File: config.mk
export PLATFORM = asap7
export DESIGN_NAME = rlbp_code_receiver_flat
export DESIGN_NICKNAME = d
export VERILOG_FILES = /design/src/rtl/rlbp_rx_pkg.sv /design/src/rtl/rlbp_code_receiver_if.sv /design/src/rtl/rlbp_rx_fifo.sv /design/src/rtl/rlbp_code_receiver.sv /design/src/flat_wrapper.sv
export SDC_FILE = /design/constraint.sdc
export NUM_CORES = 1
export LEC_CHECK = 0
export ABC_CLOCK_PERIOD_IN_PS = 485
export BUFFER_PORTS_ARGS = -buffer_cell BUFx2_ASAP7_75t_R
export CORE_ASPECT_RATIO = 0.9
export CORE_MARGIN = 1.2
export CORE_UTILIZATION = 57
export CORNER = TC
export CTS_CLUSTER_SIZE = 8
export DETAILED_ROUTE_END_ITERATION = 16
export HOLD_SLACK_MARGIN = 8.0
export PLACE_DENSITY = 0.87
export SKIP_CTS_REPAIR_TIMING = 1
export SYNTH_ARGS = -nofsm -noshare
export SYNTH_HDL_FRONTEND = slang
export SYNTH_SLANG_ARGS = --single-unit
export TNS_END_PERCENT = 1
File: constraint.sdc
# times in ps, capacitances in fF
create_clock -name wb_clk_i -period 485 [get_ports wb_clk_i]
set_clock_uncertainty 10 [all_clocks]
set_input_delay 72.75 -clock wb_clk_i [delete_from_list [all_inputs] [get_ports wb_clk_i]]
set_output_delay 72.75 -clock wb_clk_i [all_outputs]
set_load 3 [all_outputs]
File: src/rtl/rlbp_rx_pkg.sv
// rtl/rlbp_rx_pkg.sv - shared types and register map for the LBP code receiver
package rlbp_rx_pkg;

   typedef enum logic [1:0] {
      S_IDLE   = 2'd0,
      S_SHIFT  = 2'd1,
      S_CHECK  = 2'd2,
      S_PARITY = 2'd3
   } rx_state_e;

   localparam logic [3:0] DATA_OFS   = 4'h0;
   localparam logic [3:0] STATUS_OFS = 4'h4;
   localparam logic [3:0] CTRL_OFS   = 4'h8;
   localparam logic [3:0] CNT_OFS    = 4'hC;

   localparam int STAT_EMPTY_BIT = 0;
   localparam int STAT_FULL_BIT  = 1;
   localparam int STAT_LVL_LSB   = 2;
   localparam int STAT_LVL_MSB   = 4;
   localparam int STAT_OVF_BIT   = 5;
   localparam int STAT_FERR_BIT  = 6;
   localparam int STAT_PERR_BIT  = 7;

   localparam int CTRL_EN_BIT    = 0;
   localparam int CTRL_IRQEN_BIT = 1;
   localparam int CTRL_CLR_BIT   = 2;

endpackage

File: src/rtl/rlbp_code_receiver_if.sv
// rtl/rlbp_code_receiver_if.sv - Wishbone slave bundle for the LBP code receiver
interface rlbp_code_receiver_if;
   logic        wbs_cyc_i;
   logic        wbs_stb_i;
   logic        wbs_we_i;
   logic [3:0]  wbs_sel_i;
   logic [31:0] wbs_adr_i;
   logic [31:0] wbs_dat_i;
   logic [31:0] wbs_dat_o;
   logic        wbs_ack_o;

   modport master (
      output wbs_cyc_i, wbs_stb_i, wbs_we_i, wbs_sel_i, wbs_adr_i, wbs_dat_i,
      input  wbs_dat_o, wbs_ack_o
   );

   modport slave (
      input  wbs_cyc_i, wbs_stb_i, wbs_we_i, wbs_sel_i, wbs_adr_i, wbs_dat_i,
      output wbs_dat_o, wbs_ack_o
   );
endinterface

File: src/rtl/rlbp_rx_fifo.sv
// rtl/rlbp_rx_fifo.sv - synchronous word FIFO; a push while full is accepted only alongside a pop
module rlbp_rx_fifo #(
   parameter int W     = 12,
   parameter int DEPTH = 4,
   localparam int AW   = $clog2(DEPTH),
   localparam int LW   = AW + 1
) (
   input  logic          clk_i,
   input  logic          rst_i,
   input  logic          push_i,
   input  logic [W-1:0]  wdata_i,
   input  logic          pop_i,
   output logic [W-1:0]  rdata_o,
   output logic          full_o,
   output logic          empty_o,
   output logic [LW-1:0] level_o
);

   logic [W-1:0]  mem_q [DEPTH];
   logic [AW-1:0] wr_ptr_q, wr_ptr_d;
   logic [AW-1:0] rd_ptr_q, rd_ptr_d;
   logic [LW-1:0] count_q, count_d;
   logic          push_ok, pop_ok;

   assign full_o  = (count_q == LW'(DEPTH));
   assign empty_o = (count_q == '0);
   assign level_o = count_q;
   assign rdata_o = mem_q[rd_ptr_q];

   assign pop_ok  = pop_i & ~empty_o;
   assign push_ok = push_i & (~full_o | pop_ok);

   always_comb begin
      wr_ptr_d = push_ok ? wr_ptr_q + AW'(1) : wr_ptr_q;
      rd_ptr_d = pop_ok  ? rd_ptr_q + AW'(1) : rd_ptr_q;
      count_d  = count_q;
      if (push_ok && !pop_ok) count_d = count_q + LW'(1);
      else if (!push_ok && pop_ok) count_d = count_q - LW'(1);
   end

   always_ff @(posedge clk_i) begin
      if (rst_i) begin
         wr_ptr_q <= '0;
         rd_ptr_q <= '0;
         count_q  <= '0;
      end else begin
         wr_ptr_q <= wr_ptr_d;
         rd_ptr_q <= rd_ptr_d;
         count_q  <= count_d;
      end
   end

   always_ff @(posedge clk_i) begin
      if (push_ok) mem_q[wr_ptr_q] <= wdata_i;
   end

endmodule

File: src/rtl/rlbp_code_receiver.sv
// rtl/rlbp_code_receiver.sv - serial LBP frame receiver with Wishbone FIFO readout
// Optional even-parity bit per frame when RLBP_RX_PARITY_EN is defined.
module rlbp_code_receiver
   import rlbp_rx_pkg::*;
#(
   parameter int          CODE_W     = 12,
   parameter int          FIFO_DEPTH = 4,
   parameter logic [31:0] BASE_ADDR  = 32'h3000_0000
) (
   input  logic                       wb_clk_i,
   input  logic                       wb_rst_i,
   input  logic                       ser_clk_i,
   input  logic                       ser_start_i,
   input  logic                       ser_data_i,
   input  logic                       ser_done_i,
   rlbp_code_receiver_if.slave        wb,
   output logic                       irq_o
);

   localparam int CNT_W = $clog2(CODE_W + 1);
   localparam int LVL_W = $clog2(FIFO_DEPTH) + 1;

   // {clk, start, data, done} share one synchroniser so they stay aligned
   logic [3:0] sync1_q, sync2_q;
   logic       ser_clk_prev_q;
   logic       strobe, s_start, s_data, s_done;

   rx_state_e          state_q, state_d;
   logic [CNT_W-1:0]   cnt_q, cnt_d;
   logic [CODE_W-1:0]  shift_q, shift_d;
   logic               good_frame, ferr_set, perr_set;
`ifdef RLBP_RX_PARITY_EN
   logic               par_ok_q, par_ok_d;
`endif

   logic               enable_q, irq_en_q, ovf_q, ferr_q, perr_q, irq_q;
   logic [15:0]        frame_cnt_q;
   logic               ack_q;
   logic [31:0]        dat_q;

   logic               fifo_pop, fifo_full, fifo_empty;
   logic [CODE_W-1:0]  fifo_rdata;
   logic [LVL_W-1:0]   fifo_level;
   logic [2:0]         lvl3;

   logic               access, hit, rd, wr, clr;
   logic [3:0]         ofs;
   logic [31:0]        rdata;
   logic               unused_ok;

   always_ff @(posedge wb_clk_i) begin
      if (wb_rst_i) begin
         sync1_q        <= '0;
         sync2_q        <= '0;
         ser_clk_prev_q <= 1'b0;
      end else begin
         sync1_q        <= {ser_clk_i, ser_start_i, ser_data_i, ser_done_i};
         sync2_q        <= sync1_q;
         ser_clk_prev_q <= sync2_q[3];
      end
   end

   assign strobe  = sync2_q[3] & ~ser_clk_prev_q;
   assign s_start = sync2_q[2];
   assign s_data  = sync2_q[1];
   assign s_done  = sync2_q[0];

   always_comb begin
      state_d    = state_q;
      cnt_d      = cnt_q;
      shift_d    = shift_q;
      good_frame = 1'b0;
      ferr_set   = 1'b0;
      perr_set   = 1'b0;
`ifdef RLBP_RX_PARITY_EN
      par_ok_d   = par_ok_q;
`endif
      if (!enable_q) begin
         state_d = S_IDLE;
      end else if (strobe) begin
         case (state_q)
            S_IDLE: begin
               if (s_start) begin
                  state_d = S_SHIFT;
                  cnt_d   = '0;
               end
            end
            S_SHIFT: begin
               if (s_start) begin
                  ferr_set = 1'b1;
                  cnt_d    = '0;
               end else begin
                  shift_d = {shift_q[CODE_W-2:0], s_data};
                  cnt_d   = cnt_q + CNT_W'(1);
                  if (cnt_q == CNT_W'(CODE_W - 1)) begin
`ifdef RLBP_RX_PARITY_EN
                     state_d = S_PARITY;
`else
                     state_d = S_CHECK;
`endif
                  end
               end
            end
`ifdef RLBP_RX_PARITY_EN
            S_PARITY: begin
               if (s_start) begin
                  ferr_set = 1'b1;
                  cnt_d    = '0;
                  state_d  = S_SHIFT;
               end else begin
                  state_d  = S_CHECK;
                  par_ok_d = ((^shift_q) == s_data);
                  perr_set = ((^shift_q) != s_data);
               end
            end
`endif
            S_CHECK: begin
               if (s_done) good_frame = 1'b1;
               else        ferr_set   = 1'b1;
               cnt_d   = '0;
               state_d = s_start ? S_SHIFT : S_IDLE;
            end
            default: state_d = S_IDLE;
         endcase
      end
   end

   always_ff @(posedge wb_clk_i) begin
      if (wb_rst_i) begin
         state_q  <= S_IDLE;
         cnt_q    <= '0;
         shift_q  <= '0;
`ifdef RLBP_RX_PARITY_EN
         par_ok_q <= 1'b0;
`endif
      end else begin
         state_q  <= state_d;
         cnt_q    <= cnt_d;
         shift_q  <= shift_d;
`ifdef RLBP_RX_PARITY_EN
         par_ok_q <= par_ok_d;
`endif
      end
   end

   logic fifo_push;
`ifdef RLBP_RX_PARITY_EN
   assign fifo_push = good_frame & par_ok_q;
`else
   assign fifo_push = good_frame;
`endif

   rlbp_rx_fifo #(
      .W     (CODE_W),
      .DEPTH (FIFO_DEPTH)
   ) u_fifo (
      .clk_i   (wb_clk_i),
      .rst_i   (wb_rst_i),
      .push_i  (fifo_push),
      .wdata_i (shift_q),
      .pop_i   (fifo_pop),
      .rdata_o (fifo_rdata),
      .full_o  (fifo_full),
      .empty_o (fifo_empty),
      .level_o (fifo_level)
   );

   // The cycle after an ack is never a fresh access, even if stb is still high
   assign access   = wb.wbs_cyc_i & wb.wbs_stb_i & ~ack_q;
   assign hit      = access & (wb.wbs_adr_i[31:4] == BASE_ADDR[31:4]);
   assign ofs      = wb.wbs_adr_i[3:0];
   assign rd       = hit & ~wb.wbs_we_i;
   assign wr       = hit & wb.wbs_we_i;
   assign clr      = wr & (ofs == CTRL_OFS) & wb.wbs_dat_i[CTRL_CLR_BIT];
   assign fifo_pop = rd & (ofs == DATA_OFS);
   assign lvl3     = 3'(fifo_level);

   always_comb begin
      rdata = '0;
      case (ofs)
         DATA_OFS:   rdata = fifo_empty ? 32'd0 : 32'(fifo_rdata);
         STATUS_OFS: begin
            rdata[STAT_EMPTY_BIT]             = fifo_empty;
            rdata[STAT_FULL_BIT]              = fifo_full;
            rdata[STAT_LVL_MSB:STAT_LVL_LSB]  = lvl3;
            rdata[STAT_OVF_BIT]               = ovf_q;
            rdata[STAT_FERR_BIT]              = ferr_q;
            rdata[STAT_PERR_BIT]              = perr_q;
         end
         CTRL_OFS: begin
            rdata[CTRL_EN_BIT]    = enable_q;
            rdata[CTRL_IRQEN_BIT] = irq_en_q;
         end
         CNT_OFS:    rdata = {16'd0, frame_cnt_q};
         default:    rdata = '0;
      endcase
   end

   always_ff @(posedge wb_clk_i) begin
      if (wb_rst_i) begin
         ack_q       <= 1'b0;
         dat_q       <= '0;
         enable_q    <= 1'b0;
         irq_en_q    <= 1'b0;
         ovf_q       <= 1'b0;
         ferr_q      <= 1'b0;
         perr_q      <= 1'b0;
         frame_cnt_q <= '0;
         irq_q       <= 1'b0;
      end else begin
         ack_q <= hit;
         dat_q <= rd ? rdata : 32'd0;
         if (wr && ofs == CTRL_OFS) begin
            enable_q <= wb.wbs_dat_i[CTRL_EN_BIT];
            irq_en_q <= wb.wbs_dat_i[CTRL_IRQEN_BIT];
         end
         // A new event in the same cycle as a clear keeps the flag set
         ovf_q  <= (ovf_q & ~clr) | (fifo_push & fifo_full & ~fifo_pop);
         ferr_q <= (ferr_q & ~clr) | ferr_set;
`ifdef RLBP_RX_PARITY_EN
         perr_q <= (perr_q & ~clr) | perr_set;
`else
         perr_q <= 1'b0;
`endif
         if (wr && ofs == CNT_OFS) frame_cnt_q <= '0;
         else if (good_frame)      frame_cnt_q <= frame_cnt_q + 16'd1;
         irq_q <= irq_en_q & ~fifo_empty;
      end
   end

   assign wb.wbs_ack_o = ack_q;
   assign wb.wbs_dat_o = dat_q;
   assign irq_o        = irq_q;
   assign unused_ok    = ^{wb.wbs_sel_i, wb.wbs_dat_i[31:3], perr_set};

endmodule
File: src/flat_wrapper.sv
// flat-port wrapper written by rule: the top's interface ports become plain ports
module rlbp_code_receiver_flat import rlbp_rx_pkg::*;
#(
   parameter int          CODE_W     = 12,
   parameter int          FIFO_DEPTH = 4,
   parameter logic [31:0] BASE_ADDR  = 32'h3000_0000
)
  (wb_clk_i, wb_rst_i, ser_clk_i, ser_start_i, ser_data_i, ser_done_i, irq_o, wb_wbs_cyc_i, wb_wbs_stb_i, wb_wbs_we_i, wb_wbs_sel_i, wb_wbs_adr_i, wb_wbs_dat_i, wb_wbs_dat_o, wb_wbs_ack_o);
  rlbp_code_receiver_if wb_i ();
  input  logic wb_clk_i;
  input  logic wb_rst_i;
  input  logic ser_clk_i;
  input  logic ser_start_i;
  input  logic ser_data_i;
  input  logic ser_done_i;
  output logic irq_o;
  input wire logic [$bits(wb_i.wbs_cyc_i)-1:0] wb_wbs_cyc_i;
  input wire logic [$bits(wb_i.wbs_stb_i)-1:0] wb_wbs_stb_i;
  input wire logic [$bits(wb_i.wbs_we_i)-1:0] wb_wbs_we_i;
  input wire logic [$bits(wb_i.wbs_sel_i)-1:0] wb_wbs_sel_i;
  input wire logic [$bits(wb_i.wbs_adr_i)-1:0] wb_wbs_adr_i;
  input wire logic [$bits(wb_i.wbs_dat_i)-1:0] wb_wbs_dat_i;
  output wire logic [$bits(wb_i.wbs_dat_o)-1:0] wb_wbs_dat_o;
  output wire logic [$bits(wb_i.wbs_ack_o)-1:0] wb_wbs_ack_o;
  assign wb_i.wbs_cyc_i = wb_wbs_cyc_i;
  assign wb_i.wbs_stb_i = wb_wbs_stb_i;
  assign wb_i.wbs_we_i = wb_wbs_we_i;
  assign wb_i.wbs_sel_i = wb_wbs_sel_i;
  assign wb_i.wbs_adr_i = wb_wbs_adr_i;
  assign wb_i.wbs_dat_i = wb_wbs_dat_i;
  assign wb_wbs_dat_o = wb_i.wbs_dat_o;
  assign wb_wbs_ack_o = wb_i.wbs_ack_o;
  rlbp_code_receiver #(.CODE_W(CODE_W), .FIFO_DEPTH(FIFO_DEPTH), .BASE_ADDR(BASE_ADDR)) u_core (.wb_clk_i(wb_clk_i), .wb_rst_i(wb_rst_i), .ser_clk_i(ser_clk_i), .ser_start_i(ser_start_i), .ser_data_i(ser_data_i), .ser_done_i(ser_done_i), .wb(wb_i), .irq_o(irq_o));
endmodule
Word-level counts from Yosys, hierarchy flattened

Memory sizes are Yosys's and may differ from the RTL's. A register that Yosys moved wholly into a read port is not among the register bits.
Cells that the tools add are included.

Add/subtract/negate cells: 6
Multiply operators: 0
Div/mod/pow operators: 0
Magnitude comparators: 0
Equality and inequality tests: 11
Shift operators: 0
Multiplexer cells: 27
Bitwise logic cells: 29
Reduce and logical (&&, ||, !) cells: 17

Operators by type and width:

| cell                  | count |
|---|---|
| $pmux 24 s2           | 1 |
| $eq 28x26->1 const B  | 1 |
| $pmux 6 s3            | 1 |
| $add 16x1->16 const B | 1 |
| $and 1x1->1           | 16 |
| $eq 4x4->1 const B    | 3 |
| $mux 12               | 1 |
| $pmux 4 s3            | 1 |
| $reduce_and 4->1      | 3 |
| $mux 1                | 11 |
| $mux 2                | 5 |
| $not 1->1             | 10 |
| $mux 4                | 2 |
| $pmux 2 s4            | 1 |
| $mux 3                | 2 |
| $pmux 2 s3            | 1 |
| $reduce_or 2->1       | 3 |
| $add 2x1->2 const B   | 2 |
| $add 4x1->4 const B   | 1 |
| $eq 4x3->1 const B    | 1 |
| $logic_and 1x1->1     | 4 |
| $logic_not 4->1       | 1 |
| $ne 2x1->1 const B    | 2 |
| $add 3x1->3 const B   | 1 |
| 12 further kinds      | 15 |

Bits in registers: 88
Bits in latches: 0
Memory bits (writable): 48
ROM bits: 0
Input port bits: 77
Memories: 1

Memories:

| memory              | depth | bits a word | read ports | clocked after memory_dff | wr ports | line               | text |
|---|---|---|---|---|---|---|---|
| u_core.u_fifo.mem_q | 4     | 12          | 1          | 1                        | 1        | rlbp_rx_fifo.sv:19 | `logic [W-1:0] mem_q [DEPTH];` |

Depth between registers and ports, before layout

Gate-level depths: netlist of the first run.

Depth in word-level cells: 12
Depth in mapped cells: 8

Modules after synthesis

Synthesis of the first run repeated with hierarchy kept, for this count alone.

Cell total of the unflattened synthesis: 657
Area total of the unflattened synthesis: 82.727 µm²

By module, submodules not included:

| module             | times used | cells an instance | area each (µm²) |
|---|---|---|---|
| rlbp_code_receiver | 1          | 336               | 42.778 |
| rlbp_rx_fifo       | 1          | 321               | 39.949 |

Least setup slack after synthesis of the first run

OpenSTA, ideal clock, no wires.

Path kind: flip-flop to flip-flop
Start: reg u_core.frame_cnt_q[2]
End: reg u_core.frame_cnt_q[14]
Library setup time: 17.3 ps
Arrival: 338.8 ps
Slack: 118.9 ps
Stages on the path, launching flop included: 7
Path through: DFFHQNx1 > OR4x1 > OR5x1 > OR4x1 > OR5x1 > XOR2x2 > AND2x2

Cells in the longest elaborated chain, start to end: 1

Ends and longest elaborated chain:

| element                | line                      | text |
|---|---|---|
| start, declared        | rlbp_code_receiver.sv:37  | `logic [15:0] frame_cnt_q;` |
| start signal, assigned | rlbp_code_receiver.sv:226 | `else if (good_frame) frame_cnt_q <= frame_cnt_q + 16'd1;` |
| $add 16x1->16          | rlbp_code_receiver.sv:226 |  |

No other way between the ends.
A chain may end at the register's enable or synchronous reset.

Worst setup path after layout of the first run

Start: reg u_core.enable_q
End: reg u_core.frame_cnt_q[14]

Cells in the longest elaborated chain, start to end: 1

Ends and longest elaborated chain:

| element                | line                      | text |
|---|---|---|
| start, declared        | rlbp_code_receiver.sv:36  | `logic enable_q, irq_en_q, ovf_q, ferr_q, perr_q, irq_q;` |
| start signal, assigned | rlbp_code_receiver.sv:214 | `enable_q <= wb.wbs_dat_i[CTRL_EN_BIT];` |
| $mux 1                 | rlbp_code_receiver.sv:78  | `if (!enable_q) begin` |

No other way between the ends.

==> flow_summary.ini, run 1 <==
[setup_path]
crit_fanout = 8
cpMaxStageDelayCell = DFFHQNx1
crit_buf_inv = 0
worst_path_largest_cell_delay_ps = 84
path_common_cell = OR5x1
r2r_start = u_core.enable_q
cp.depth = 6
cp-start-kind = register
arrival_ps = 448
cp-end-kind = register
path_class = register to register
cp_top_family = simple AND/OR/NAND/NOR gates
worstPathRequired_ps = 545
reg2reg_slack_ps = 97
setup.worst_path.start = u_core.enable_q
r2r_end = u_core.frame_cnt_q[14]
r2r_cells = 6
crit_end = u_core.frame_cnt_q[14]
crit_chain = OR2x2 > OR5x1 > OR4x1 > OR5x1 > XOR2x2 > AND2x2

[clocking]
clock-sinks = 122
insertion_delay_ps = 83
clk_pin_slew_ps = 14
cts_tree = done
clk_path_buf_depth = 2
root_buffer = BUFx4
htree_levels = 4
cts_buffers = 17

[drt]
wire_per_inst_um = 1.97
via_per_inst = 7.41
dr_wl_m4_um = 168
wl_m2_um = 547
top_layer_used = M5
firstDrtPassIters = 4
first_iter_violations = 149
vias = 5910
wl_m3_um = 779
drc = 0
finalWirelength_mm = 1.58
ant_nets = 0

[floorplan]
core_um2 = 145
die_w_um = 15.2
die_area_um2 = 211
die_y_um = 13.9
ioPinCount = 111
placementRows = 42
start_util = 0.581

[global_routing]
gr-usage-all-layers = 0.0921
grt_pass1_vias = 5518
grt_pass1_wl_mm = 2.50
overflow = 0
grt_start_max_net_pins = 49

[synthesis]
yosysWarnings = 1
avgSynthCellArea_um2 = 0.129
synth_area_um2 = 83.9
synth_top_area_share = 0.424
syn_inst = 653
yosysTopAreaCell = DFFHQNx1
synthFlopType = DFFHQNx1
synthDistinctLibCells = 34
yosys_register_bits = 122
synth_area_leaders = DFFHQNx1 42%, OA21x2 8.0%, OA211x2 5.4%
synthArstFlopShare = 0
ys_seq_area_frac = 0.424

[cells_and_area]
fillers = 689
drive_above_1_share = 0.363
syn2layout_area_growth_pct = 11.3
insertedDiodeCount = 0
fin_nets = 780

[sta]
tns_ps = 0
timing.fmax_ghz = 2.58
rsz0062_at_grt = false
slew_violations = 0
min_period_over_period = 0.801
finalHoldViolCount = 0
worstMarginPinSlew_ps = 217
period_needed_ps = 388
slew-limit-headroom = 0.322
finalSetupViolCount = 0
fin_ws_ps = 96.7

[worst_hold_path]
min_path_type = input port to register

[run_status]
status = finished clean

[placed_design]
pre_cts_slack_ps = 72.4
routabilityCongestion = 0.575
io_buffers = 61
hpwl_mm = 1.12

[run]
max-cap-violations = 0

[power]
irDropWorstVdd_uv = 2620
powerDensity_mw_per_mm2 = 7060
p_leak_uw = 0.0928
## Yosys cell counts (all sizes together) (3+ instances only)
cell type / count
AND2: 15
AND3: 23
AND4: 7
AO21: 13
AO32: 4
AOI21: 32
BUF: 56
DFFHQN: 122
INV: 83
NAND2: 38
NOR2: 31
OA21: 66
OA211: 39
OAI21: 7
OAI22: 7
OR2: 18
OR3: 37
OR4: 19
OR5: 11
XNOR2: 3
XOR2: 7
## state kept, by name (all words and copies together), names as in the netlist, 3 cells and up, named ones only
| name | count |
|---|---|
| u_core.cnt_q | 4 |
| u_core.frame_cnt_q | 16 |
| u_core.shift_q | 12 |
| u_core.sync1_q | 4 |
| u_core.sync2_q | 4 |
| u_core.u_fifo.level_o | 3 |
| u_core.u_fifo.mem_q | 48 |
| u_core.wb.wbs_dat_o | 16 |
## worst reg2reg max path: stages, from the launching register on
cell	delay (ps)
DFFHQNx1	84
OR2x2	38
OR5x1	58
OR4x1	61
OR5x1	65
XOR2x2	39
AND2x2	19
## per-layer routing
metal,global-route usage,up-vias
M1,-,2311
M2,0.193,3138
M3,0.185,379
M4,0.0317,82
M5,0.0412,0
M6,0,0
M7,0,-
## worst min-delay path by stage
stage | startpoint | to | slack [ps] | cells after the start
after floorplan | u_core.sync1_q[0] | u_core.sync2_q[0] | 39 | 1
after global routing | wb_wbs_dat_i[1] | u_core.irq_en_q | 9 | 2
after global placement | u_core.sync1_q[0] | u_core.sync2_q[0] | 39 | 1
after detailed placement | u_core.sync1_q[2] | u_core.sync2_q[2] | 39 | 1
after CTS | ser_clk_i | u_core.sync1_q[3] | -3 | 2
final | wb_wbs_dat_i[1] | u_core.irq_en_q | 13 | 2
## through the flow
stage	instance area [um^2]	std cells	util	hold slack, ps	total power, uW
detailed placement	87.9	763	0.608	39.1	346
global placement	87.9	763	0.608	38.9	346
global route	93.4	798	0.646	8.67	673
finish	93.4	798	0.646	13.3	659
CTS	93.0	793	0.644	-3.19	659
floorplan	84.6	668	-	38.9	341
## cell families (layout without fill, tap and decap cells)
kind of cell / after synthesis / in the layout / share of synthesized area
AO/OA/AOI/OAI: 178 / 178 / 0.241
XOR/XNOR: 10 / 10 / 0.0191
buffers and inverters: 139 / 185 / 0.0928
flip-flops: 122 / 122 / 0.424
other: 1 / 16 / 0.000521
AND/OR/NAND/NOR: 203 / 203 / 0.223
## where the power goes
| group | internal [uW] | switching (uW) |
|---|---|---|
| Clock | 203 | 117 |
| Sequential | 302 | 1.89 |
| Combinational | 13.7 | 21.6 |
| Total | 518 | 140 |
## cell usage in the layout (no fill, tap or decap), types with 11 or more instances in the layout
| cell type | count |
|---|---|
| OA211x2 | 39 |
| OA21x2 | 66 |
| OR3x1 | 37 |
| OR2x2 | 18 |
| DFFHQNx1 | 121 |
| BUFx2 | 67 |
| AOI21x1 | 32 |
| TIELOx1 | 16 |
| AND2x2 | 15 |
| OR5x1 | 11 |
| OR4x1 | 19 |
| BUFx10 | 21 |
| NOR2x1 | 31 |
| AND3x1 | 22 |
| AO21x1 | 13 |
| NAND2x1 | 38 |
| INVx1 | 83 |
## cell type report
type                    instances  area [um^2]  area share
clock buffers                  26         4.81      0.0515
well taps                      84         2.45      0.0262
flip-flops and latches        122         35.6       0.381
clock inverters                 4        0.292     0.00312
tie cells                      16        0.700     0.00749
multi-input cells             391         40.5       0.434
inverters                      83         3.63      0.0389
repair buffers                 72         5.39      0.0578
Note: power is estimated with default switching activity, not from simulation.
==> run 2: changes to the inputs <==
- ABC_CLOCK_PERIOD_IN_PS: 485 -> 370
- clock period: 485 -> 370 ps (I/O delays scaled with it)
==> run 2 against run 1 <==
Flip-flop and latch count unchanged. Sequential share of layout area fell by 1.4 points. Wire length increased by 4.1%. Combinational power up 38%. Setup slack worse by 76 ps. Design area up 3.9%. Final cell count grew 3.0%. First-iteration DRC count rose by 40%. Critical endpoint is now u_core.u_fifo.mem_q[2][8].
==> flow_summary.ini, run 2 (synthesis results as in run 1) <==
[drt]
top_layer_used = M5
dr_wl_m4_um = 189
wl_m2_um = 569
first_iter_violations = 209
ant_nets = 0
firstDrtPassIters = 4
drc = 0
vias = 6018
wl_m3_um = 813
via_per_inst = 7.32
wire_per_inst_um = 1.99
finalWirelength_mm = 1.64

[sta]
finalHoldViolCount = 0
whs_ps = 13.2
tns_ps = 0
finalSetupViolCount = 0
slew-limit-headroom = 0.632
period_needed_ps = 349
rsz0062_at_grt = false
worstMarginPinSlew_ps = 118
slew_violations = 0
timing.fmax_ghz = 2.86
min_period_over_period = 0.944
fin_ws_ps = 20.8

[cells_and_area]
fin_nets = 803
seq_area_um2 = 35.6
top_register = u_core.u_fifo.mem_q
drive_above_1_share = 0.383
insertedDiodeCount = 0
final_common_cell = DFFHQNx1
multi_input_area_um2 = 40.5
syn2layout_area_growth_pct = 15.6
fin_util = 0.672
largest_reg_flops = 48
fillers = 659
mostFrequentLayoutCells = 121 x DFFHQNx1, 83 x INVx1, 71 x BUFx2, 66 x OA21x2, 39 x OA211x2

[power]
p_sw_uw = 195
irDropWorstVdd_uv = 4570
sw_frac_of_total = 0.198
pwr-share-clk = 0.545
power_uw = 982
power_frac_seq = 0.405
powerDensity_mw_per_mm2 = 10100
p_leak_uw = 0.0998
internal-power_uw = 787
comb_power_share = 0.050

[setup_path]
r2r_start = u_core.sync2_q[0]
setup.worst_path.start = u_core.sync2_q[0]
path_class = register to register
crit_fanout = 13
cp-start-kind = register
crit_end = u_core.u_fifo.mem_q[2][8]
arrival_ps = 413
cp-end-kind = register
r2r_end = u_core.u_fifo.mem_q[2][8]
r2r_cells = 7
reg2reg_slack_ps = 21
worstPathRequired_ps = 434

[run_status]
status = finished clean

[placed_design]
io_buffers = 61
pre_cts_slack_ps = 12.4
routabilityCongestion = 0.582
hpwl_mm = 1.13

[clocking]
root_buffer = BUFx4
insertion_delay_ps = 84
cts_tree = done
clk_pin_slew_ps = 15
clk_path_buf_depth = 2
clock-sinks = 122
htree_levels = 4
cts_buffers = 17

[worst_hold_path]
min_path_type = input port to register
min-delay-start = wb_wbs_dat_i[2]

[floorplan]
core_um2 = 145
ioPinCount = 111
die_y_um = 13.9
start_util = 0.581
placementRows = 42
die_area_um2 = 211
die_w_um = 15.2

[global_routing]
grt_pass1_vias = 5455
grt_start_max_net_pins = 49
overflow = 0
grt_pass1_wl_mm = 2.58
gr-usage-all-layers = 0.0951

[run]
max-cap-violations = 0
-- run 2: power groups by stage --
stage	Clock (uW)	Combinational (uW)	Sequential, uW
final	536	48.9	398
after global placement	0	45.8	409
after detailed placement	0	46.6	409
after global routing	551	51.2	397
after floorplan	0	37.7	409
after CTS	538	46.7	398
-- run 2: cell type report --
cell class,count,area share
multi-input cells,391,0.418
flip-flops and latches,122,0.367
repair buffers,95,0.0768
clock buffers,28,0.0666
inverters,83,0.0374
well taps,84,0.0252
tie cells,16,0.00721
clock inverters,3,0.00255
-- run 2: through the flow --
step	instances	area, um^2
after CTS	812	96.3
after global routing	822	97.0
after floorplan	668	84.6
after global placement	781	89.6
final	822	97.0
after detailed placement	781	89.6
-- run 2: worst min path at each step --
stage                        end  slack (ps)  cells after the start
2_1_floorplan  u_core.sync2_q[0]          39                      1
3_3_place_gp   u_core.sync2_q[0]          39                      1
3_5_place_dp   u_core.sync2_q[1]          40                      1
4_1_cts        u_core.sync1_q[1]         -21                      2
5_1_grt          u_core.irq_en_q           9                      3
6_report           u_core.ferr_q          13                      4
-- run 2: per-layer routing --
layer,vias up,global-route usage
M1,2358,-
M2,3181,0.202
M3,409,0.192
M4,70,0.0359
M5,0,0.0344
M6,0,0
M7,-,0
-- run 2: critical path, stage by stage (launching register included) --
cell and delay [ps]:
DFFHQNx1 53, OR2x2 28, OR5x1 59, BUFx3 37, OR3x1 74, NOR2x1 20
BUFx3 39, AOI21x1 15
==> run 3: changes to the inputs <==
- REMOVE_ABC_BUFFERS: not set -> 1
==> run 3 against run 2 <==
Count of clock-buffer cells in the layout is 5 lower. Global-route usage is 0.21 points higher. Wire length is 1.6% higher. Critical path depth stayed put. Total power is 7.5% lower. Sequential share of layout area is 0.20 points higher. Final cell count is 0.61% higher. Critical path type unchanged. Non-clock buffer count is 4 higher. Register-to-register slack worse by 9 ps. Via count is 1.9% lower. Clock power is 14% lower. Design area is 0.54% lower.
==> flow_summary.ini, run 3 (synthesis results as in run 1) <==
[run_status]
status = finished clean

[cells_and_area]
syn2layout_area_growth_pct = 15.0
multi_input_area_um2 = 40.5
fillers = 679
top_register = u_core.u_fifo.mem_q
seq_area_um2 = 35.6
drive_above_1_share = 0.388
mostFrequentLayoutCells = 121 x DFFHQNx1, 83 x INVx1, 74 x BUFx2, 66 x OA21x2, 39 x OA211x2
stdcell_count = 827
final_common_cell = DFFHQNx1
largest_reg_flops = 48
insertedDiodeCount = 0
fin_nets = 807
fin_util = 0.668

[setup_path]
path_common_cell = BUFx3
worstPathRequired_ps = 434
r2r_cells = 7
reg2reg_slack_ps = 11
arrival_ps = 423
crit_fanout = 13
cp-start-kind = register
cp-end-kind = register
crit_chain = OR2x2 > OR5x1 > BUFx3 > OR3x1 > NOR2x1 > BUFx3 > AOI21x1
r2r_start = u_core.sync2_q[0]
cpMaxStageDelayCell = OR3x1
crit_buf_inv = 2
worst_path_largest_cell_delay_ps = 71
cp_top_family = simple AND/OR/NAND/NOR gates
path_class = register to register
r2r_end = u_core.u_fifo.mem_q[2][7]

[drt]
wire_per_inst_um = 2.01
firstDrtPassIters = 4
ant_nets = 0
first_iter_violations = 159
via_per_inst = 7.14
drc = 0
finalWirelength_mm = 1.67
wl_m3_um = 833
dr_wl_m4_um = 190
vias = 5902
wl_m2_um = 613

[global_routing]
overflow = 0
grt_pass1_vias = 5556
grt_pass1_wl_mm = 2.65
grt_start_max_net_pins = 49
gr-usage-all-layers = 0.0972

[worst_hold_path]
min-delay-start = wb_wbs_dat_i[0]
min_path_type = input port to register
hold_depth = 3
hold_path_end = u_core.enable_q

[floorplan]
ioPinCount = 111
die_area_um2 = 211
core_um2 = 145
placementRows = 42
die_y_um = 13.9
start_util = 0.581
die_w_um = 15.2

[sta]
finalHoldViolCount = 0
rsz0062_at_grt = false
slew_violations = 0
min_period_over_period = 0.969
period_needed_ps = 359
finalSetupViolCount = 0
slew-limit-headroom = 0.631
timing.fmax_ghz = 2.79
worstMarginPinSlew_ps = 118

[clocking]
root_buffer = BUFx4
htree_levels = 4
clk_path_buf_depth = 2
clock-sinks = 122
cts_buffers = 17
insertion_delay_ps = 84
cts_tree = done
clk_pin_slew_ps = 15

[run]
max-cap-violations = 0

[placed_design]
io_buffers = 61
routabilityCongestion = 0.560
hpwl_mm = 1.17
place_inst = 782

[power]
power_uw = 908
p_leak_uw = 0.0983
powerDensity_mw_per_mm2 = 9410
irDropWorstVdd_uv = 4590
run 3: cell types whose count changed in the layout (fill, tap and decap cells not counted), sizes merged:
cell	change
INV	+5
CKINVDC	+1
BUF	-1
run 3: layout make-up:
class,instances,area share
clock buffers,23,0.0506
repair buffers,99,0.0798
flip-flops and latches,122,0.369
inverters,83,0.0376
clock inverters,9,0.0109
multi-input cells,391,0.420
well taps,84,0.0254
tie cells,16,0.00725
run 3: tightest hold or removal path, delay by kind of cell:
family | cells | cell delay [ps]
buf+inv | 2 | 32
compound gates | 1 | 30
run 3: per-layer routing:
metal,global-route usage,up-vias,share of wire
M6,0,0,0
M1,-,2367,-
M5,0.0212,0,0.017
M3,0.201,385,0.50
M2,0.215,3107,0.37
M4,0.0349,43,0.11
M7,0,-,0
run 3: how the worst max path moves through the flow:
| stage | from | to | slack (ps) | depth (start not counted) |
|---|---|---|---|---|
| final | u_core.sync2_q[0] | u_core.u_fifo.mem_q[2][7] | 11 | 7 |
| after floorplan | u_core.enable_q | u_core.frame_cnt_q[14] | -28 | 6 |
| after CTS | u_core.sync2_q[0] | u_core.u_fifo.mem_q[2][6] | 19 | 7 |
| after global routing | u_core.sync2_q[0] | u_core.u_fifo.mem_q[2][7] | 4 | 7 |
| after detailed placement | wb_wbs_adr_i[16] | u_core.ovf_q | 14 | 7 |
| after global placement | wb_wbs_adr_i[16] | u_core.ovf_q | 14 | 7 |
run 3: power breakdown:
part / total (uW) / internal [uW] / switching, uW
Clock: 462 / 288 / 174
Combinational: 49.4 / 19.9 / 29.4
Sequential: 397 / 395 / 2.45
Total: 908 / 702 / 206
run 3: stage by stage:
stage / setup slack (ps) / instance area, um^2 / hold WS, ps / setup TNS (ps)
floorplan: -28.4 / 80.4 / 37.7 / -130
global placement: 14.3 / 89.6 / 38.7 / 0
detailed placement: 14.3 / 89.6 / 39.2 / 0
CTS: 18.7 / 95.6 / -21.2 / 0
global route: 4.29 / 96.5 / 8.33 / 0
finish: 11.4 / 96.5 / 12.0 / 0
